Note: the PDK is modified. The flow below ran on ASAP7 with modified .lib files, in which the cells' delays, pin capacitances and power were randomly rescaled. The results are therefore not those of the original ASAP7. The other PDK files (.lef, .gds, wire RC) are unchanged.

--- src/rtl/score_display_scan_if.sv ---
// score_display_scan_if: BCD digit inputs and segment/anode outputs of the scanner
interface score_display_scan_if;
  logic [3:0] n3;
  logic [3:0] n2;
  logic [3:0] n1;
  logic [3:0] n0;
  logic [6:0] seg;
  logic [3:0] an;
  modport master (output n3, n2, n1, n0, input seg, an);
  modport slave (input n3, n2, n1, n0, output seg, an);
endinterface

--- src/rtl/score_display_scan.sv ---
// score_display_scan: 4-digit multiplexed 7-segment scanner with frame-latched shadow and leading-zero blanking; define SCORE_FLASH_EN for change-flash
module score_display_scan #(
  parameter int SCAN_DIV = 50000,
  parameter int FLASH_FRAMES = 8
) (
  input logic clk,
  input logic rst,
  score_display_scan_if.slave bus
);
  localparam int CW = $clog2(SCAN_DIV);
  if (SCAN_DIV < 2 || FLASH_FRAMES < 1 || FLASH_FRAMES > 255) begin : g_bad_param
    $error("score_display_scan: parameter out of range");
  end
  logic [CW-1:0] cnt;
  logic [1:0] idx;
  logic [3:0] s3, s2, s1, s0;
  logic tick, frame, hide, blank;
  logic [3:0] d;
  logic [6:0] enc;
  assign tick = cnt == CW'(SCAN_DIV - 1);
  assign frame = tick && idx == 2'd3;
  // prescaler and slot index
  always_ff @(posedge clk or negedge rst)
    if (!rst) begin
      cnt <= '0;
      idx <= 2'd0;
    end else begin
      cnt <= tick ? '0 : cnt + 1'b1;
      idx <= tick ? idx + 2'd1 : idx;
    end
  // shadow digits only change at a frame boundary so a frame never tears
  always_ff @(posedge clk or negedge rst)
    if (!rst) {s3, s2, s1, s0} <= '0;
    else if (frame) {s3, s2, s1, s0} <= {bus.n3, bus.n2, bus.n1, bus.n0};
`ifdef SCORE_FLASH_EN
  logic [7:0] fc;
  // flash counter reloads on a changed score, otherwise counts frames down to zero
  always_ff @(posedge clk or negedge rst)
    if (!rst) fc <= 8'd0;
    else if (frame)
      fc <= ({bus.n3, bus.n2, bus.n1, bus.n0} != {s3, s2, s1, s0}) ? 8'(FLASH_FRAMES) :
            (fc != 8'd0) ? fc - 8'd1 : fc;
  assign hide = fc[0];
`else
  assign hide = 1'b0;
`endif
  // select the current digit, encode it and decide blanking
  always_comb begin
    d = idx == 2'd3 ? s3 : idx == 2'd2 ? s2 : idx == 2'd1 ? s1 : s0;
    case (d)
      4'd0: enc = 7'h3F;
      4'd1: enc = 7'h06;
      4'd2: enc = 7'h5B;
      4'd3: enc = 7'h4F;
      4'd4: enc = 7'h66;
      4'd5: enc = 7'h6D;
      4'd6: enc = 7'h7D;
      4'd7: enc = 7'h07;
      4'd8: enc = 7'h7F;
      4'd9: enc = 7'h6F;
      default: enc = 7'h40;
    endcase
    blank = hide
          || (idx == 2'd3 && s3 == 4'd0)
          || (idx == 2'd2 && s3 == 4'd0 && s2 == 4'd0)
          || (idx == 2'd1 && s3 == 4'd0 && s2 == 4'd0 && s1 == 4'd0);
  end
  // registered drive: one clock after idx/shadow
  always_ff @(posedge clk or negedge rst)
    if (!rst) begin
      bus.an <= 4'b0000;
      bus.seg <= 7'h00;
    end else begin
      bus.an <= blank ? 4'b0000 : 4'b0001 << idx;
      bus.seg <= blank ? 7'h00 : enc;
    end
endmodule

--- src/flat_wrapper.sv ---
// flat-port wrapper written by rule: the top's interface ports become plain ports
module score_display_scan_flat 
#(
  parameter int SCAN_DIV = 50000,
  parameter int FLASH_FRAMES = 8
)
  (clk, rst, bus_n3, bus_n2, bus_n1, bus_n0, bus_seg, bus_an);
  score_display_scan_if bus_i ();
  input logic clk;
  input logic rst;
  input wire logic [$bits(bus_i.n3)-1:0] bus_n3;
  input wire logic [$bits(bus_i.n2)-1:0] bus_n2;
  input wire logic [$bits(bus_i.n1)-1:0] bus_n1;
  input wire logic [$bits(bus_i.n0)-1:0] bus_n0;
  output wire logic [$bits(bus_i.seg)-1:0] bus_seg;
  output wire logic [$bits(bus_i.an)-1:0] bus_an;
  assign bus_i.n3 = bus_n3;
  assign bus_i.n2 = bus_n2;
  assign bus_i.n1 = bus_n1;
  assign bus_i.n0 = bus_n0;
  assign bus_seg = bus_i.seg;
  assign bus_an = bus_i.an;
  score_display_scan #(.SCAN_DIV(SCAN_DIV), .FLASH_FRAMES(FLASH_FRAMES)) u_core (.clk(clk), .rst(rst), .bus(bus_i));
endmodule
--- config.mk ---
export PLATFORM = asap7
export DESIGN_NAME = score_display_scan_flat
export DESIGN_NICKNAME = d
export VERILOG_FILES = /design/src/rtl/score_display_scan_if.sv /design/src/rtl/score_display_scan.sv /design/src/flat_wrapper.sv
export SDC_FILE = /design/constraint.sdc
export NUM_CORES = 1
export LEC_CHECK = 0
export ABC_AREA = 1
export BUFFER_PORTS_ARGS = -buffer_cell BUFx2_ASAP7_75t_R
export CORE_MARGIN = 2
export CORE_UTILIZATION = 40
export CORNER = TC
export DETAILED_ROUTE_END_ITERATION = 10
export PLACE_DENSITY = 0.59
export SLEW_MARGIN = 5
export SYNTH_ARGS = -nofsm -noshare
export SYNTH_HDL_FRONTEND = slang
export SYNTH_SLANG_ARGS = --single-unit
export TC_NLDM_LIB_FILES = /design/modified/asap7sc7p5t_AO_RVT_TT_nldm_211120.lib /design/modified/asap7sc7p5t_INVBUF_RVT_TT_nldm_220122.lib /design/modified/asap7sc7p5t_OA_RVT_TT_nldm_211120.lib /design/modified/asap7sc7p5t_SIMPLE_RVT_TT_nldm_211120.lib /design/modified/asap7sc7p5t_SEQ_RVT_TT_nldm_220123.lib
--- constraint.sdc ---
# times in ps, capacitances in fF
create_clock -name clk -period 520 [get_ports clk]
set_clock_uncertainty 20 [all_clocks]
set_input_delay 0 -clock clk [delete_from_list [all_inputs] [get_ports clk]]
set_output_delay 0 -clock clk [all_outputs]
set_load 2 [all_outputs]
--- asap7_excerpts/config.mk ---
# From asap7/config.mk (excerpt)
# The design's config.mk overrides what is set with ?=.
export DONT_USE_CELLS          = *x1p*_ASAP7* *xp*_ASAP7*
export DONT_USE_CELLS          += SDF* ICG*
export MIN_ROUTING_LAYER       ?= M2
export MIN_CLK_ROUTING_LAYER   ?= M4
export MAX_ROUTING_LAYER       ?= M7
--- asap7_excerpts/tech.lef ---
# From asap7/lef/asap7_tech_1x_201209.lef (excerpt)
LAYER M2
  TYPE ROUTING ;
  DIRECTION HORIZONTAL ;
  WIDTH 0.018 ;
  PITCH 0.045 0.036 ;
END M2
LAYER M3
  TYPE ROUTING ;
  DIRECTION VERTICAL ;
  PITCH 0.036 ;
  WIDTH 0.018 ;
END M3
LAYER M4
  TYPE ROUTING ;
  DIRECTION HORIZONTAL ;
  PITCH 0.048 ;
  WIDTH 0.024 ;
END M4
LAYER M5
  TYPE ROUTING ;
  DIRECTION VERTICAL ;
  PITCH 0.048 ;
  WIDTH 0.024 ;
END M5
LAYER M6
  TYPE ROUTING ;
  DIRECTION HORIZONTAL ;
  PITCH 0.064 ;
  WIDTH 0.032 ;
END M6
LAYER M7
  TYPE ROUTING ;
  DIRECTION VERTICAL ;
  PITCH 0.064 ;
  WIDTH 0.032 ;
  TYPE ROUTING ;
  DIRECTION VERTICAL ;
END M7
# From asap7/lef/asap7sc7p5t_28_R_1x_220121a.lef (excerpt)
SITE asap7sc7p5t
  CLASS CORE ;
  SIZE 0.054 BY 0.270 ;
END asap7sc7p5t
--- asap7_excerpts/setRC.tcl ---
# From asap7/setRC.tcl (excerpt)
# kohm/um and fF/um, for estimates until the routed wires are extracted.
set_layer_rc -layer M2 -resistance 4.62311E-02 -capacitance 1.84542E-01
set_layer_rc -layer M3 -resistance 3.63251E-02 -capacitance 1.53955E-01
set_layer_rc -layer M4 -resistance 2.03083E-02 -capacitance 1.89434E-01
set_layer_rc -layer M5 -resistance 1.93005E-02 -capacitance 1.71593E-01
set_layer_rc -layer M6 -resistance 1.18619E-02 -capacitance 1.76146E-01
set_layer_rc -layer M7 -resistance 1.25311E-02 -capacitance 1.47030E-01
set_wire_rc -signal -resistance 3.23151E-02 -capacitance 1.73323E-01
set_wire_rc -clock -resistance 5.13971E-02 -capacitance 1.44549E-01
--- asap7_excerpts/modified/cells.lib ---
/* modified .lib: these are not the original PDK's values */
/* Excerpt of the modified library that the flow read. Cells: for some kinds of gate, the type with
   the most total area after synthesis of run 1. Some cells of the worst setup path after layout of
   run 1 are included. Some of that path's arcs have their delay table, with only the index points
   near the path's slews and loads. Further tables are examples, with their first few index points
   only. Units and nominal conditions, the same in each file, are given once. Other cells,
   attributes and tables are omitted. */
/* /design/modified/asap7sc7p5t_AO_RVT_TT_nldm_211120.lib (modified) */
library (asap7sc7p5t_AO_RVT_TT_nldm_211120) {
  delay_model : table_lookup;
  capacitive_load_unit (1,ff);
  leakage_power_unit : "1pW";
  time_unit : "1ps";
  voltage_unit : "1V";
  nom_voltage : 0.7;
  lu_table_template (delay_template_7x7_x1) {
    variable_1 : input_net_transition;
    variable_2 : total_output_net_capacitance;
  }
  cell (AOI21x1_ASAP7_75t_R) {
    area : 0.11664;
    leakage_power () {
      value : 229.796;
    }
    pin (Y) {
      direction : output;
      function : "(!A1 * !B) + (!A2 * !B)";
      timing () {
        related_pin : "A2";
        timing_sense : negative_unate;
        timing_type : combinational;
        cell_fall (delay_template_7x7_x1) {
          index_1 ("5, 10, 20");
          index_2 ("2.88, 5.76, 11.52, 23.04");
          values ( \
            "12.7845, 20.2581, 35.136, 64.8692", \
            "13.911, 21.386, 36.2897, 65.9887", \
            "16.1077, 23.6058, 38.5175, 68.1604" \
          );
        }
      }
    }
    pin (A1) {
      direction : input;
      capacitance : 0.867766;
    }
    pin (A2) {
      direction : input;
      capacitance : 0.751365;
    }
    pin (B) {
      direction : input;
      capacitance : 0.884809;
    }
  }
}
/* /design/modified/asap7sc7p5t_INVBUF_RVT_TT_nldm_220122.lib (modified) */
library (asap7sc7p5t_INVBUF_RVT_TT_nldm_211120) {
  lu_table_template (delay_template_7x7_x1) {
    variable_1 : input_net_transition;
    variable_2 : total_output_net_capacitance;
  }
  cell (BUFx12f_ASAP7_75t_R) {
    area : 0.26244;
    leakage_power () {
      value : 884.029;
    }
    pin (Y) {
      direction : output;
      function : "A";
      timing () {
        related_pin : "A";
        timing_sense : positive_unate;
        timing_type : combinational;
        cell_rise (delay_template_7x7_x1) {
          index_1 ("5, 10, 20");
          index_2 ("5.76, 11.52");
          values ( \
            "17.0085, 19.9082", \
            "18.9963, 21.8926", \
            "22.6173, 25.4997" \
          );
        }
      }
    }
    pin (A) {
      direction : input;
      capacitance : 2.50688;
    }
  }
  cell (INVx1_ASAP7_75t_R) {
    area : 0.04374;
    leakage_power () {
      value : 67.018;
    }
    pin (Y) {
      direction : output;
      function : "!A";
    }
    pin (A) {
      direction : input;
      capacitance : 0.495942;
    }
  }
  cell (INVx2_ASAP7_75t_R) {
    area : 0.05832;
    pin (Y) {
      direction : output;
      function : "!A";
      timing () {
        related_pin : "A";
        timing_sense : negative_unate;
        timing_type : combinational;
        cell_rise (delay_template_7x7_x1) {
          index_1 ("40, 80, 160, 320");
          index_2 ("2.88, 5.76, 11.52");
          values ( \
            "22.0919, 30.5923, 43.5602", \
            "29.9669, 41.9103, 59.2559", \
            "40.6839, 57.4893, 81.4901", \
            "55.5795, 78.3978, 112.075" \
          );
        }
      }
    }
    pin (A) {
      direction : input;
      capacitance : 0.954248;
    }
  }
}
/* /design/modified/asap7sc7p5t_OA_RVT_TT_nldm_211120.lib (modified) */
library (asap7sc7p5t_OA_RVT_TT_nldm_211120) {
  lu_table_template (delay_template_7x7_x1) {
    variable_1 : input_net_transition;
    variable_2 : total_output_net_capacitance;
  }
  cell (OAI21x1_ASAP7_75t_R) {
    area : 0.11664;
    leakage_power () {
      value : 127.477;
    }
    pin (Y) {
      direction : output;
      function : "(!A1 * !A2) + (!B)";
      timing () {
        related_pin : "A1";
        timing_sense : negative_unate;
        timing_type : combinational;
        cell_rise (delay_template_7x7_x1) {
          index_1 ("40, 80");
          index_2 ("0.72, 1.44, 2.88");
          values ( \
            "12.6705, 15.2682, 19.6898", \
            "16.6669, 20.0822, 25.971" \
          );
        }
      }
    }
    pin (A1) {
      direction : input;
      capacitance : 1.14577;
    }
    pin (A2) {
      direction : input;
      capacitance : 0.981072;
    }
    pin (B) {
      direction : input;
      capacitance : 1.28821;
    }
  }
}
/* /design/modified/asap7sc7p5t_SIMPLE_RVT_TT_nldm_211120.lib (modified) */
library (asap7sc7p5t_SIMPLE_RVT_TT_nldm_211120) {
  lu_table_template (delay_template_7x7_x1) {
    variable_1 : input_net_transition;
    variable_2 : total_output_net_capacitance;
  }
  power_lut_template (power_template_7x7_x1) {
    variable_1 : input_transition_time;
    variable_2 : total_output_net_capacitance;
  }
  cell (AND2x2_ASAP7_75t_R) {
    area : 0.08748;
    leakage_power () {
      value : 253.138;
    }
    pin (Y) {
      direction : output;
      function : "(A * B)";
      timing () {
        related_pin : "A";
        timing_sense : positive_unate;
        timing_type : combinational;
        cell_rise (delay_template_7x7_x1) {
          index_1 ("5, 10, 20");
          index_2 ("1.44, 2.88, 5.76");
          values ( \
            "24.3308, 28.8174, 36.6124", \
            "25.8474, 30.3205, 38.1455", \
            "28.738, 33.2034, 41.0084" \
          );
        }
      }
    }
    pin (A) {
      direction : input;
      capacitance : 0.376994;
    }
    pin (B) {
      direction : input;
      capacitance : 0.410531;
    }
  }
  cell (NAND2x1_ASAP7_75t_R) {
    area : 0.08748;
    leakage_power () {
      value : 89.4108;
    }
    pin (Y) {
      direction : output;
      function : "(!A) + (!B)";
      internal_power () {
        related_pin : "B";
        rise_power (power_template_7x7_x1) {
          index_1 ("5, 10");
          index_2 ("0.72, 1.44");
          values ( \
            "0.265636, 0.276203", \
            "0.255186, 0.263465" \
          );
        }
      }
    }
    pin (A) {
      direction : input;
      capacitance : 0.792146;
    }
    pin (B) {
      direction : input;
      capacitance : 0.792265;
    }
  }
  cell (NAND2x2_ASAP7_75t_R) {
    area : 0.1458;
    pin (Y) {
      direction : output;
      function : "(!A) + (!B)";
      timing () {
        related_pin : "B";
        timing_sense : negative_unate;
        timing_type : combinational;
        cell_fall (delay_template_7x7_x1) {
          index_1 ("20, 40, 80");
          index_2 ("2.88, 5.76, 11.52, 23.04");
          values ( \
            "9.15947, 12.338, 17.9956, 29.4678", \
            "11.7757, 16.1032, 22.7201, 34.128", \
            "14.8786, 20.7903, 29.8928, 43.3979" \
          );
        }
      }
    }
    pin (A) {
      direction : input;
      capacitance : 1.53764;
    }
    pin (B) {
      direction : input;
      capacitance : 1.63162;
    }
  }
  cell (NOR2x1_ASAP7_75t_R) {
    area : 0.08748;
    leakage_power () {
      value : 77.139;
    }
    pin (Y) {
      direction : output;
      function : "(!A * !B)";
      timing () {
        related_pin : "A";
        timing_sense : negative_unate;
        timing_type : combinational;
        cell_rise (delay_template_7x7_x1) {
          index_1 ("5, 10, 20");
          index_2 ("0.72, 1.44");
          values ( \
            "6.07748, 7.91469", \
            "7.06208, 8.91379", \
            "8.62534, 10.6858" \
          );
        }
      }
      internal_power () {
        related_pin : "B";
        rise_power (power_template_7x7_x1) {
          index_1 ("5, 10, 20");
          index_2 ("0.72, 1.44");
          values ( \
            "0.294224, 0.299991", \
            "0.284896, 0.293769", \
            "0.278492, 0.28322" \
          );
        }
      }
    }
    pin (A) {
      direction : input;
      capacitance : 0.951292;
    }
    pin (B) {
      direction : input;
      capacitance : 0.966321;
    }
  }
  cell (TIEHIx1_ASAP7_75t_R) {
    area : 0.04374;
    leakage_power () {
      value : 1.15742;
    }
    pin (H) {
      direction : output;
      function : "1";
    }
  }
  cell (XOR2x2_ASAP7_75t_R) {
    area : 0.16038;
    leakage_power () {
      value : 327.834;
    }
    pin (Y) {
      direction : output;
      function : "(A * !B) + (!A * B)";
      timing () {
        related_pin : "A";
        timing_sense : positive_unate;
        timing_type : combinational;
        when : "!B";
        cell_rise (delay_template_7x7_x1) {
          index_1 ("5, 10");
          index_2 ("1.44, 2.88");
          values ( \
            "26.205, 30.6492", \
            "27.5773, 32.0185" \
          );
        }
      }
    }
    pin (A) {
      direction : input;
      capacitance : 0.773503;
    }
    pin (B) {
      direction : input;
      capacitance : 0.816506;
    }
  }
}
/* /design/modified/asap7sc7p5t_SEQ_RVT_TT_nldm_220123.lib (modified) */
library (asap7sc7p5t_SEQ_RVT_TT_nldm_220123) {
  lu_table_template (delay_template_7x7) {
    variable_1 : input_net_transition;
    variable_2 : total_output_net_capacitance;
  }
  power_lut_template (passive_power_template_7x1) {
    variable_1 : input_transition_time;
  }
  cell (DFFASRHQNx1_ASAP7_75t_R) {
    area : 0.37908;
    leakage_power () {
      value : 363.579;
    }
    pin (QN) {
      direction : output;
      function : "IQN";
      timing () {
        related_pin : "CLK";
        timing_sense : non_unate;
        timing_type : rising_edge;
        cell_fall (delay_template_7x7) {
          index_1 ("20, 40");
          index_2 ("11.52, 23.04, 46.08");
          values ( \
            "128.831, 175.36, 265.458", \
            "135.655, 182.148, 272.194" \
          );
        }
      }
    }
    pin (CLK) {
      direction : input;
      capacitance : 0.370319;
      internal_power () {
        when : "(!D * !RESETN * !SETN * !QN)";
        rise_power (passive_power_template_7x1) {
          index_1 ("5, 10, 20");
          values ( \
            "0.405861, 0.401444, 0.394027" \
          );
        }
      }
    }
    pin (D) {
      direction : input;
      capacitance : 0.449343;
    }
    pin (RESETN) {
      direction : input;
      capacitance : 0.591832;
    }
    pin (SETN) {
      direction : input;
      capacitance : 0.86356;
    }
    ff (IQN,IQNN) {
      clear : "!SETN";
      clocked_on : "CLK";
      next_state : "!D";
      preset : "!RESETN";
    }
  }
}
# results with the modified .lib
### Word level (Yosys, flattened, before mapping)

Memories as Yosys holds them, arrays and structs flattened.
Index checks and enable logic that the tools add are counted.

* output and inout bits: 11
* memory bits (read-only): 112
* memories: 1
* register bits: 45

Memory list
* (name not given): depth 16, width 7, rd ports 1, clocked after memory_dff 0, write ports 0, line score_display_scan.sv:50 `case (d)`

* add/subtract/negate cells: 2
* reductions and logical operators: 12
* mux-type cells: 6
* shifts and indexed selects: 1
* equality and inequality tests: 4

Operators by type and width (number)
* 16-bit by 1-bit adder with 16-bit output, second input constant: 1
* 16-bit == test, second input constant: 1
* 16-bit 2-to-1 mux: 1
* 4-bit 2-to-1 mux: 4
* 4-bit logical NOT: 3
* 1-bit logical AND: 7
* 7-bit 2-to-1 mux: 1
* 2-bit == test, second input constant: 2
* 1-bit by 2-bit left shift with 4-bit output, first input constant: 1
* 2-bit by 1-bit adder with 2-bit output, second input constant: 1
* 2-bit by 1-bit == test with 1-bit output, second input constant: 1
* 1-bit logical OR: 2

### Depth between registers and ports, before layout

Gate-level depths: netlist of run 1.

* depth after elaboration: 6
* depth in mapped cells: 10

### Worst setup path after synthesis of run 1

Ideal clock, no wire load.

* kind: reg-to-reg
* from: register u_core.idx[0]
* to: register, netlist name u_core.bus.seg[0]
* data required time: 474.7 ps
* path buffers: 0
* stages on the path, launching flop included: 8
* period minus slack after synthesis: 267.5 ps
* path slack: 252.5 ps
* arrival: 222.2 ps
* setup time: 25.3 ps
* cells stage by stage: DFFASRHQNx1 > INVx2 > NAND2x1 > NAND3x1 > AOI21x1 > OAI21x1 > NAND2x2 > AOI21x1

* word-level cells in the longest chain between the ends: 6
* elaborated cells on any way between the ends: 16
* those cells by class: eq/ne: 3; mux: 4; reduce/logical: 8; memory: 1

RTL lines
* start, declared: line score_display_scan.sv:15 `logic [1:0] idx;`
* start signal, assigned: line score_display_scan.sv:29 `idx <= tick ? idx + 2'd1 : idx;`
* 2-bit by 1-bit == test with 1-bit output / 2-bit == test (equally long branches): line score_display_scan.sv:49, score_display_scan.sv:66, score_display_scan.sv:65
* 4-bit 2-to-1 mux, or another cell as far along (3 in a row): line score_display_scan.sv:49 `d = idx == 2'd3 ? s3 : idx == 2'd2 ? s2 : idx == 2'd1 ? s1 : s0;`
* memory read 16 x 7 bit / 1-bit logical OR (equally long branches)
* 7-bit 2-to-1 mux *: line score_display_scan.sv:75 `bus.seg <= blank ? 7'h00 : enc;`

Every way passes the cells marked *; elsewhere a longest branch is shown, timed or not.
A chain may end at the register's enable or synchronous reset.

### Worst setup path in the final report of run 1

* from: register u_core.idx[0]
* to: register, netlist name u_core.bus.seg[3]

* word-level cells in the longest chain between the ends: 6
* elaborated cells on any way between the ends: 16
* those cells by class: eq/ne: 3; mux: 4; reduce/logical: 8; memory: 1

RTL lines (line)
* 2-bit by 1-bit == test with 1-bit output / 2-bit == test (equally long branches): score_display_scan.sv:49, score_display_scan.sv:66, score_display_scan.sv:65
* 4-bit 2-to-1 mux, or another cell as far along (3 in a row): score_display_scan.sv:49
* memory read 16 x 7 bit / 1-bit logical OR (equally long branches)
* 7-bit 2-to-1 mux *: score_display_scan.sv:75

Marks and branches as above.

### The excerpt's cells in the synthesized netlist of run 1

Instances and area
* DFFASRHQNx1: number 45, area of all instances 17.059 µm²
* NAND2x1: number 53, area of all instances 4.636 µm²
* NOR2x1: number 40, area of all instances 3.499 µm²
* OAI21x1: number 28, area of all instances 3.266 µm²
* INVx1: number 64, area of all instances 2.799 µm²
* AOI21x1: number 12, area of all instances 1.400 µm²
* XOR2x2: number 7, area of all instances 1.123 µm²
* NAND2x2: number 4, area of all instances 0.583 µm²
* AND2x2: number 3, area of all instances 0.262 µm²
* BUFx12f: number 1, area of all instances 0.262 µm²
* INVx2: number 2, area of all instances 0.117 µm²
* TIEHIx1: number 1, area of all instances 0.044 µm²
* other types (12): number 34, area of all instances 4.491 µm²
* total: number 294, area of all instances 39.541 µm²

### Worst setup path after layout of run 1, arc by arc

Extracted parasitics: loads include the wires, and delays are computed at the effective capacitance, not at the whole load.

* kind: reg-to-reg
* launch clock arrival: 60.8 ps

Arcs
* DFFASRHQNx1: pins CLK->QN, transitions rise->fall, wire delay to the input 0.0 ps, slew at the input 39.9 ps, load 15.35 fF, arc delay 149.4 ps
* INVx2: pins A->Y, transitions fall->rise, wire delay to the input 3.1 ps, slew at the input 149.2 ps, load 4.60 fF, arc delay 48.8 ps
* NAND2x1: pins B->Y, transitions rise->fall, wire delay to the input 0.2 ps, slew at the input 61.3 ps, load 3.98 fF, arc delay 21.3 ps
* NAND3x1: pins B->Y, transitions fall->rise, wire delay to the input 0.4 ps, slew at the input 35.3 ps, load 0.86 fF, arc delay 15.8 ps
* AOI21x1: pins A2->Y, transitions rise->fall, wire delay to the input 0.1 ps, slew at the input 15.2 ps, load 8.02 fF, arc delay 27.9 ps
* OAI21x1: pins A1->Y, transitions fall->rise, wire delay to the input 0.4 ps, slew at the input 51.5 ps, load 1.68 fF, arc delay 17.4 ps
* NAND2x2: pins B->Y, transitions rise->fall, wire delay to the input 0.1 ps, slew at the input 20.3 ps, load 6.05 fF, arc delay 12.2 ps
* AOI21x1: pins B->Y, transitions fall->rise, wire delay to the input 1.1 ps, slew at the input 17.5 ps, load 0.53 fF, arc delay 12.0 ps

* arrival: 370.9 ps
* data required time: 541.3 ps
* path slack: 170.3 ps

# results with the modified .lib
==> results of run 1 <==
-- layout make-up --
type | instances | area (sq um) | area share
Multi-Input combinational cell | 174 | 18.5 | 0.359
Sequential cell | 45 | 17.1 | 0.330
Timing Repair Buffer | 112 | 8.16 | 0.158
Inverter | 69 | 3.21 | 0.0621
Tap cell | 72 | 2.10 | 0.0407
Tie cell | 45 | 1.97 | 0.0381
Clock buffer | 6 | 0.481 | 0.00932
Clock inverter | 2 | 0.117 | 0.00226
-- power groups by stage --
stage                     clock, mW  combinational [mW]  sequential [mW]
after CTS                    0.0554              0.0210            0.106
after global placement            0             0.00809            0.110
after global routing         0.0579              0.0224            0.106
after floorplan                   0             0.00318            0.110
after detailed placement          0             0.00814            0.110
final                        0.0537              0.0212            0.106
-- final timing paths --
path	to	slack (ps)
min in group clk	u_core.s0[1]$_DFFE_PN0P_	15
hold reg to reg	u_core.cnt[0]$_DFF_PN0_	43
setup reg to reg	u_core.bus.seg[3]$_DFF_PN0_	170
max in group asynchronous	u_core.cnt[14]$_DFF_PN0_	425
hold / removal	u_core.s0[1]$_DFFE_PN0P_	12
setup / recovery	u_core.bus.seg[3]$_DFF_PN0_	170
-- worst reg2reg max path, stage by stage, from the launching register on --
cell         delay (ps)
DFFASRHQNx1         149
INVx2                52
NAND2x1              21
NAND3x1              16
AOI21x1              28
OAI21x1              18
NAND2x2              12
AOI21x1              13
-- flip-flops by register name (all words and copies together) (netlist names) --
register        count
u_core.bus.seg      7
u_core.s2           4
u_core.s1           4
u_core.cnt         16
u_core.s3           4
u_core.idx          2
u_core.bus.an       4
u_core.s0           4
-- layout by cell type (no fill, tap or decap), drive strengths merged, types with 4 or more instances in the layout --
master / instances
INV: 71
DFFASRHQN: 45
NOR3: 9
AOI21: 12
TIEHI: 45
OAI21: 28
NAND3: 7
NAND2: 57
AO21: 4
BUF: 118
NOR2: 41
XOR2: 7
-- per-stage QoR --
stage          instances  power [mW]
6_report             525       0.181
3_5_place_dp         433       0.118
5_1_grt              525       0.186
2_1_floorplan        338       0.113
4_1_cts              525       0.182
3_3_place_gp         433       0.118
-- Yosys cell counts (all sizes together), types with 4 or more instances --
library cell,n,area [sq um]
AO21,4,0.350
AOI21,12,1.40
BUF,5,0.700
DFFASRHQN,45,17.1
INV,69,3.21
NAND2,57,5.22
NAND3,7,1.25
NOR2,41,3.65
NOR3,9,1.44
OAI21,28,3.27
XOR2,7,1.12
-- metal layers --
layer	vias to the layer above	GRT usage	share of wire
M4	19	0.0169	0.066
M7	-	0	0
M5	0	0.0112	0.026
M2	1460	0.0992	0.42
M6	0	0	0
M1	1142	-	-
M3	62	0.0900	0.48
-- kinds of logic (layout without fill, tap and decap cells) --
group | after synthesis | after routing | synth area share
DFF | 45 | 45 | 0.431
xor gates and xnor gates | 7 | 7 | 0.0284
buffers and inverters | 74 | 189 | 0.0988
AOI/OAI and AO/OA | 47 | 47 | 0.135
and+or+nand+nor | 120 | 120 | 0.306
other | 1 | 45 | 0.00111
==> run metrics, run 1 <==
slowest stage delay, CP 149 ps; Psw 0.0355 mW; mean post-synth cell area around 0.13 sq um; M4 WL approximately 44 microns; Warnings, synthesis 1; Post-Syn Instances 294; largest net degree at the start of global routing 46; Req. time, crit path roughly 540 ps; critical path depth 7; WHS 12.5 ps; Die ar. 194 sq um; final instance area 51.6 sq um; Synth async-reset ratio 1.00; Final Max Tran Viols 0; core area 96.1 sq um; final critical-path required period 350 ps; CTS hold repair buffers 84; setup ws final 170 ps; power share of the combinational group 0.117; setup TNS 0 ps; Clock Latency Late Sink 62 ps; crit path kind register to register; Rel. slew slack 0.432; M3 wire length 322 microns; maximum level of the CTS H-tree 2; first-pass GRT wire length roughly 1200 microns; largest fanout on the critical path 13; CP cell instances INVx2 > NAND2x1 > NAND3x1 > AOI21x1 > OAI21x1 > NAND2x2 > AOI21x1; part of the cycle the worst path needs 0.672; vias in the first global route 2,659; routed vias/inst between 5 and 6; Register-to-Register Path Depth 7; clock buffer depth 2; RSZ-0062 raised after global routing no; Top FF cell, synth DFFASRHQNx1; outcome finished, final reports clean; clock slew at reported path FFs 40 ps; DRC errors left 0; CP startpoint u_core.idx[0]$_DFFE_PN0P_; Sw Share 0.196; drt pass-1 iters 2; DR vias 2,683; Final setup viols 0; Die Y 13.9 microns; average wire per standard cell 1.27 microns; GRT Util Overall 0.0447; fin util 0.537; Port Buffers 28; kind of end point of the critical path register; Leak 46.5 nW; worst vdd ir 0.965 mV; Routability Congestion 0.556; delay-heaviest family, CP flip-flops; min-delay worst type primary input to async pin; most frequent CP cell AOI21x1; Max Clk Rate 2860 MHz; clock group share of total power 0.297; Site Rows 36; starting density of the core 0.412; Num Clock Sinks 45; M2 WL 282 microns; Starting DRT DRC Count 49; critical path's slowest cell DFFASRHQNx1; GRT Residual Overflow 0; area delta synth->final 30.6%; R2R Path Start u_core.idx[0]$_DFFE_PN0P_; worst endpoint data arrival time 371 ps; DP Wirelength 474 microns; final wirelength 666 microns; CTS root buf BUFx2; post-CTS resize count 0; DP Area 44.9 sq um; Crit path buffers/inverters 1; pre-CTS WS 179 ps; Max Cap Violations 0; fraction of layout cells with a size suffix above 1 0.316; sequential share of the synthesized area 0.431; I/O pin cnt 29; Fin. Hold Viols 0; Die X-Extent 13.9 microns; # Post-CTS Setup Buffers 0; mapped cell area 39.5 sq um; CTS tree built; # diodes 0; PwrDens 3500 mW/mm^2; DRT antenna net count 0; Reg power frac 0.585; Seq cells post-synth 45; synth unique cells 24; cell-internal power approximately 0.15 mW; startpoint types register; # fillers approximately 540; Least-Margin Pin Slew 182 ps; Layout Nets 470; Num CTS Buffers 5
Note: power is estimated with default switching activity, not from simulation.
==> run 2: changes to the inputs <==
Settings changed: ABC_AREA 1 to 0, PLACE_DENSITY 0.59 to 0.6.
Clock period 520 ps to 350 ps, I/O delays scaled along.
# results with the modified .lib
==> run 2 against run 1 <==
Against the previous run:
- utilization is 5.3 points higher
- critical path depth is 2 lower
- synthesized cell count is 29% lower
- maximum frequency is 2.8% higher
- clock power is 40% higher
- count of clock-buffer cells in the layout is 1 lower
- global-route usage is 0.16 points higher
- final area is 13% lower
- cell count is 16% lower
- register-to-register slack worse by 160 ps
- largest cell class is now registers
- highest routed layer unchanged
==> run metrics, run 2 <==
outcome finished, final reports clean; Seq cells post-synth 45 (unchanged); crit path kind register to register; average wire per standard cell 1.35 microns (+6.7%); PwrDens 5510 mW/mm^2 (+58%); vias in the first global route 2,273 (-15%); commonest non-fill, non-tap cell in the layout BUFx2; top-area cell type share of the netlist area 0.532 (+0.101); Max Cap Violations 0 (unchanged); GRT Residual Overflow 0 (unchanged); largest fanout on the critical path 5 (-8); drt pass-1 iters 4 (+2); DRC errors left 0 (unchanged); Synth async-reset ratio 1.00 (unchanged); synth unique cells 23 (-4.2%); Starting DRT DRC Count 44 (-10%); Clock Latency Late Sink 63 ps (+2 ps); biggest regs u_core.cnt (16), u_core.bus.seg (7); Yosys top cell by area DFFASRHQNx1; Die X-Extent 13.0 microns (-7.1%); worst endpoint data arrival time 364 ps (-7 ps); final wirelength 597 microns (-10%); most frequent cell after synthesis DFFASRHQNx1; max FFs per register 16 (unchanged); clock slew at reported path FFs 44 ps (+4 ps); Num CTS Buffers 5 (unchanged); most frequent CP cell OR4x1; Num Clock Sinks 45 (unchanged); clock buffer depth 2 (unchanged); Layout Nets 394 (-16%); Req. time, crit path 373 ps (-168 ps); Port Buffers 28 (unchanged); area delta synth->final 40.9%; slowest stage delay, CP 92 ps (-58 ps); # diodes 0 (unchanged); placed cells 348 (-20%); fraction of layout cells with a size suffix above 1 0.509 (+0.194); final instance area 45.2 sq um (-13%); CTS root buf BUFx2; most frequent cells in the layout BUFx2, DFFASRHQNx1, TIEHIx1, INVx1, NAND2x1; Top FF cell, synth DFFASRHQNx1; Leak 45.1 nW (-3.1%); Site Rows 32 (-11%); Crit path buffers/inverters 1 (unchanged); Routability Congestion 0.530 (-4.7%); setup TNS 0 ps (unchanged); Post-synth top cells DFFASRHQNx1, INVx1, NAND2x1, OA21x2, OA211x2; Rel. slew slack 0.444 (+0.0120); starting density of the core 0.419 (+0.00717); Max Clk Rate 2940 MHz (+2.8%); Synth area leaders DFFASRHQNx1, NAND2x1, OA21x2; RSZ-0062 raised after global routing no; DP Wirelength 383 microns (-19%); delay-heaviest family, CP simple AND/OR/NAND/NOR gates; mean post-synth cell area 0.153 sq um (+14%); largest net degree at the start of global routing 46 (unchanged); mapped cell area 32.0 sq um (-19%); Final Max Tran Viols 0 (unchanged); min-delay worst type primary input to async pin; startpoint types register; kind of end point of the critical path register; maximum level of the CTS H-tree 2 (unchanged); worst vdd ir 1.57 mV (+62%); CP cell instances OR4x1 > OR4x1 > OR4x1 > INVx1 > AO21x2; fin cells 441 (-16%); sequential share of the synthesized area 0.532 (+0.101); I/O pin cnt 29 (unchanged); final critical-path required period 340 ps (-9.61 ps); critical path's slowest cell DFFASRHQNx1; GRT Util Overall 0.0463 (+0.00156); Fin. Hold Viols 0 (unchanged); routed vias/inst 5.34 (+4.6%); Warnings, synthesis 1 (unchanged); first-pass GRT wire length 1030 microns (-12%); Die Y 13.0 microns (-7.1%); Final setup viols 0 (unchanged); DP Area 38.3 sq um (-15%); core area 76.5 sq um (-20%); post-CTS resize count 0 (unchanged); Post-Syn Instances 209 (-29%); Least-Margin Pin Slew 178 ps (-3.83 ps); Biggest register u_core.cnt; DR vias 2,357 (-12%); part of the cycle the worst path needs 0.972 (+0.299); DRT antenna net count 0 (unchanged); # fillers 418 (-22%); Die ar. 168 sq um (-14%); CTS tree built
==> run 2: layout make-up <==
class / instances / area, sq um / share of cell area
Clock buffer: 5 / 0.365 / 0.00807
Clock inverter: 3 / 0.262 / 0.00581
Inverter: 28 / 1.22 / 0.0271
Multi-Input combinational cell: 127 / 13.1 / 0.291
Sequential cell: 45 / 17.1 / 0.378
Tap cell: 64 / 1.87 / 0.0413
Tie cell: 45 / 1.97 / 0.0436
Timing Repair Buffer: 124 / 9.27 / 0.205
==> run 2: power by group <==
part	internal (mW)	switching [mW]	leakage, nW	total [mW]
Clock	0.0306	0.0447	0.770	0.0753
Combinational	0.0242	0.0103	35.5	0.0346
Sequential	0.139	0	8.82	0.139
Total	0.194	0.0550	45.1	0.249
==> run 2: logic make-up (layout without fill, tap and decap cells) <==
group,Yosys count,in the layout,share of synthesized area
other,1,45,0.00136
and+or+nand+nor,71,71,0.202
adders and majority gates,1,1,0.00409
DFF,45,45,0.532
buffers and inverters,36,160,0.0564
xor gates and xnor gates,13,13,0.0651
AOI/OAI and AO/OA,42,42,0.139
==> run 2: metrics by stage <==
stage / setup WS [ps] / hold slack [ps] / power [mW] / utilization
2_1_floorplan: 2.08 / -45.4 / 0.147 / -
3_3_place_gp: 13.6 / -1.02 / 0.155 / 0.501
3_5_place_dp: 10.6 / -0.928 / 0.155 / 0.501
4_1_cts: 3.06 / 12.3 / 0.250 / 0.589
5_1_grt: 0.956 / 11.9 / 0.256 / 0.590
6_report: 9.96 / 7.07 / 0.249 / 0.590
==> run 2: worst min-delay path, stage by stage <==
cell and delay (ps):
BUFx2 15, BUFx2 18, BUFx2 18, BUFx2 18, BUFx2 77
==> run 2: path summary, 6_finish.rpt <==
path                                          start  slack (ps)  cells after the start                        to
setup / recovery            u_core.cnt[5]$_DFF_PN0_          10                      5  u_core.cnt[15]$_DFF_PN0_
hold / removal                                  rst           7                      5  u_core.cnt[13]$_DFF_PN0_
setup reg to reg            u_core.cnt[5]$_DFF_PN0_          10                      5  u_core.cnt[15]$_DFF_PN0_
hold reg to reg            u_core.s0[3]$_DFFE_PN0P_          46                      2  u_core.s0[3]$_DFFE_PN0P_
max in group asynchronous                       rst         257                      5  u_core.s1[0]$_DFFE_PN0P_
min in group clk                          bus_n2[0]          17                      7  u_core.s2[0]$_DFFE_PN0P_
==> run 2: per-layer routing <==
layer	GRT usage	up-vias	wire (microns)
M7	0	-	0
M6	0	0	0
M5	0.0185	0	24
M4	0.0195	24	56
M3	0.0860	89	274
M2	0.104	1271	241
M1	-	973	-
==> run 2: timing repair <==
action | in CTS | in global routing
setup buffers | 0 | 1
endpoints found under the hold margin | 61 | 0
setup endpoints to repair | 0 | 1
hold buffers | 84 | 0
==> run 3: changes to the inputs <==
--- a/config.mk
+++ b/config.mk
@@ -7,3 +7,3 @@
 export LEC_CHECK = 0
-export ABC_AREA = 0
+export ABC_AREA = 1
 export BUFFER_PORTS_ARGS = -buffer_cell BUFx2_ASAP7_75t_R
@@ -13,3 +13,3 @@
 export DETAILED_ROUTE_END_ITERATION = 10
-export PLACE_DENSITY = 0.6
+export PLACE_DENSITY = 0.59
 export SLEW_MARGIN = 5
==> constraint.sdc (replaced) <==
# times in ps, capacitances in fF
create_clock -name clk -period 350 [get_ports clk]
set_clock_uncertainty 20 [all_clocks]
set_input_delay 35 -clock clk [delete_from_list [all_inputs] [get_ports clk]]
set_output_delay 35 -clock clk [all_outputs]
set_load 2 [all_outputs]
# results with the modified .lib
==> run 3 against run 2 <==
Against the previous run:
- hold slack worse by 2.3 ps
- setup slack improved by 37 ps
- sequential power rose by 13%
- critical path depth rose by 2
- register-to-register slack improved by 37 ps
- die area increased by 16%
- sequential share of layout area down 3.4 points
- non-clock buffer count decreased by 41
- cell count rose by 12%
- largest cell class is now multi-input gates
==> run metrics, run 3 (same netlist as run 1, synthesis figures left out) <==
largest net degree at the start of global routing 33 (-28%); worst vdd ir 1.65 mV (+5.5%); CP startpoint u_core.idx[0]$_DFFE_PN0P_; part of the cycle the worst path needs 0.866 (-0.105); kind of end point of the critical path register; Max Clk Rate 3300 MHz (+12%); max FFs per register 16 (unchanged); Die Y 13.9 microns (+7.7%); outcome finished, final reports clean; R2R Path Start u_core.idx[0]$_DFFE_PN0P_; Crit path buffers/inverters 1 (unchanged); M4 WL 34 microns (-39%); grt M2 use 0.0973 (-0.00636); reg-to-reg endpoint u_core.bus.seg[2]$_DFF_PN0_; final wirelength 645 microns (+8.0%); # diodes 0 (unchanged); biggest regs u_core.cnt (16), u_core.bus.seg (7); Clock Latency Late Sink 62 ps (about the same); Least-Margin Pin Slew 121 ps (-56.8 ps); DP Area 45.2 sq um (+18%); Biggest register u_core.cnt; final instance area 49.7 sq um (+10%); startpoint types register; Register-to-Register Path Depth 7 (+2); clock buffer depth 2 (unchanged); Max Cap Violations 0 (unchanged); core area 96.1 sq um (+26%); min-delay worst type primary input to async pin; critical path depth 7 (+2); DR vias 2,563 (+8.7%); # fillers 534 (+28%); RSZ-0062 raised after global routing no; delay-heaviest family, CP flip-flops; fraction of layout cells with a size suffix above 1 0.271 (-0.238); Routability Congestion 0.547 (+3.2%); Seq. cell area 17.1 sq um (unchanged); GRT busiest layer M2; Critical Path Sink u_core.bus.seg[2]$_DFF_PN0_; Die ar. 194 sq um (+16%); Site Rows 36 (+13%); M3 wire length 309 microns (+13%); GRT Util Overall 0.0423 (-0.00401); Die X-Extent 13.9 microns (+7.7%); # Post-CTS Setup Buffers 0 (unchanged); commonest non-fill, non-tap cell in the layout BUFx2; CP cell instances INVx2 > NAND2x1 > NAND3x1 > AOI21x1 > OAI21x1 > NAND2x2 > AOI21x1; Port Buffers 28 (unchanged); routed vias/inst 5.17 (-3.3%); Req. time, crit path 371 ps (-3 ps); Num Clock Sinks 45 (unchanged); Rel. slew slack 0.621 (+0.177); setup TNS 0 ps (unchanged); first-pass GRT wire length 1100 microns (+6.4%); Num CTS Buffers 5 (unchanged); R2R setup slack 47 ps (+37 ps); Final setup viols 0 (unchanged); final critical-path required period 303 ps (-36.9 ps); Leak 43.8 nW (-2.9%); worst endpoint data arrival time 324 ps (-40 ps); M4 Use GR 0.0158 (-0.00367); slowest stage delay, CP 118 ps (+27 ps); Layout Nets 441 (+12%); most frequent cells in the layout BUFx2, INVx1, NAND2x1, DFFASRHQNx1, TIEHIx1; Starting DRT DRC Count 36 (-18%); clock slew at reported path FFs 42 ps (-3 ps); drt pass-1 iters 2 (-2); largest fanout on the critical path 9 (+4); DRT antenna net count 0 (unchanged); PwrDens 5650 mW/mm^2 (+2.5%); DRC errors left 0 (unchanged); maximum level of the CTS H-tree 2 (unchanged); vias in the first global route 2,422 (+6.6%); I/O pin cnt 29 (unchanged); most frequent CP cell AOI21x1; Fin. Hold Viols 0 (unchanged); M2 WL 283 microns (+17%); critical path's slowest cell DFFASRHQNx1; starting density of the core 0.412 (-0.00717); average wire per standard cell 1.30 microns (-3.9%); CTS tree built; Multi-input gate area 18.5 sq um (+41%); crit path kind register to register; Final Max Tran Viols 0 (unchanged); GRT Residual Overflow 0 (unchanged); M3 Track Usage GR 0.0815 (-0.00452); CTS root buf BUFx2; DP Wirelength 479 microns (+25%); area delta synth->final 25.6%
run 3: cell types whose count changed in the layout (fill, tap and decap cells not counted), sizes merged, moves of 18 or more:
cell	previous run	this run
OA21	21	3
BUF	129	91
NAND2	26	57
NOR2	6	41
INV	31	69
OAI21	4	28
run 3: worst min path at each step:
stage / from / end / slack [ps] / cells past startpoint
final: rst / u_core.cnt[3]$_DFF_PN0_ / 5 / 4
after global routing: rst / u_core.cnt[2]$_DFF_PN0_ / 3 / 4
after CTS: rst / u_core.cnt[7]$_DFF_PN0_ / 4 / 4
after detailed placement: bus_n0[2] / u_core.s0[2]$_DFFE_PN0P_ / 35 / 3
after global placement: bus_n0[2] / u_core.s0[2]$_DFFE_PN0P_ / 34 / 3
after floorplan: rst / u_core.bus.an[0]$_DFF_PN0_ / -10 / 0
run 3: cell type report:
class,count,area share
inverter,69,0.0646
timing repair buffer,83,0.123
tie,45,0.0396
tap,72,0.0423
sequential,45,0.343
multi-input combinational,174,0.373
clock buffer,8,0.0144
run 3: through the flow:
| step | util | instances | hold WS (ps) | worst slack, ps | power (mW) |
|---|---|---|---|---|---|
| 2_1_floorplan | - | 338 | -10.4 | 82.5 | 0.168 |
| 3_3_place_gp | 0.470 | 436 | 34.2 | 61.4 | 0.175 |
| 5_1_grt | 0.517 | 496 | 3.28 | 34.1 | 0.288 |
| 6_report | 0.517 | 496 | 4.75 | 46.9 | 0.281 |
| 4_1_cts | 0.517 | 496 | 3.83 | 47.6 | 0.282 |
| 3_5_place_dp | 0.470 | 436 | 34.6 | 55.8 | 0.175 |
run 3: power breakdown:
group / switching (mW) / internal, mW / leakage [nW]
Combinational: 0.00965 / 0.0172 / 33.2
Clock: 0.0423 / 0.0544 / 0.847
Sequential: 0 / 0.157 / 9.76
run 3: tightest hold or removal path: cells and delay by family:
| family | cells | cell delay [ps] |
|---|---|---|
| buffers and inverters | 4 | 96 |
run 3: per-layer routing:
metal	vias up	share of wire
M5	0	0.028
M4	15	0.053
M2	1404	0.44
M7	-	0
M3	60	0.48
M6	0	0
M1	1084	-
run 3: repair_timing:
action / in CTS / in global routing
gates resized for setup: 0 / 0
endpoints found under the hold margin: 61 / 0
hold buffers: 52 / 0
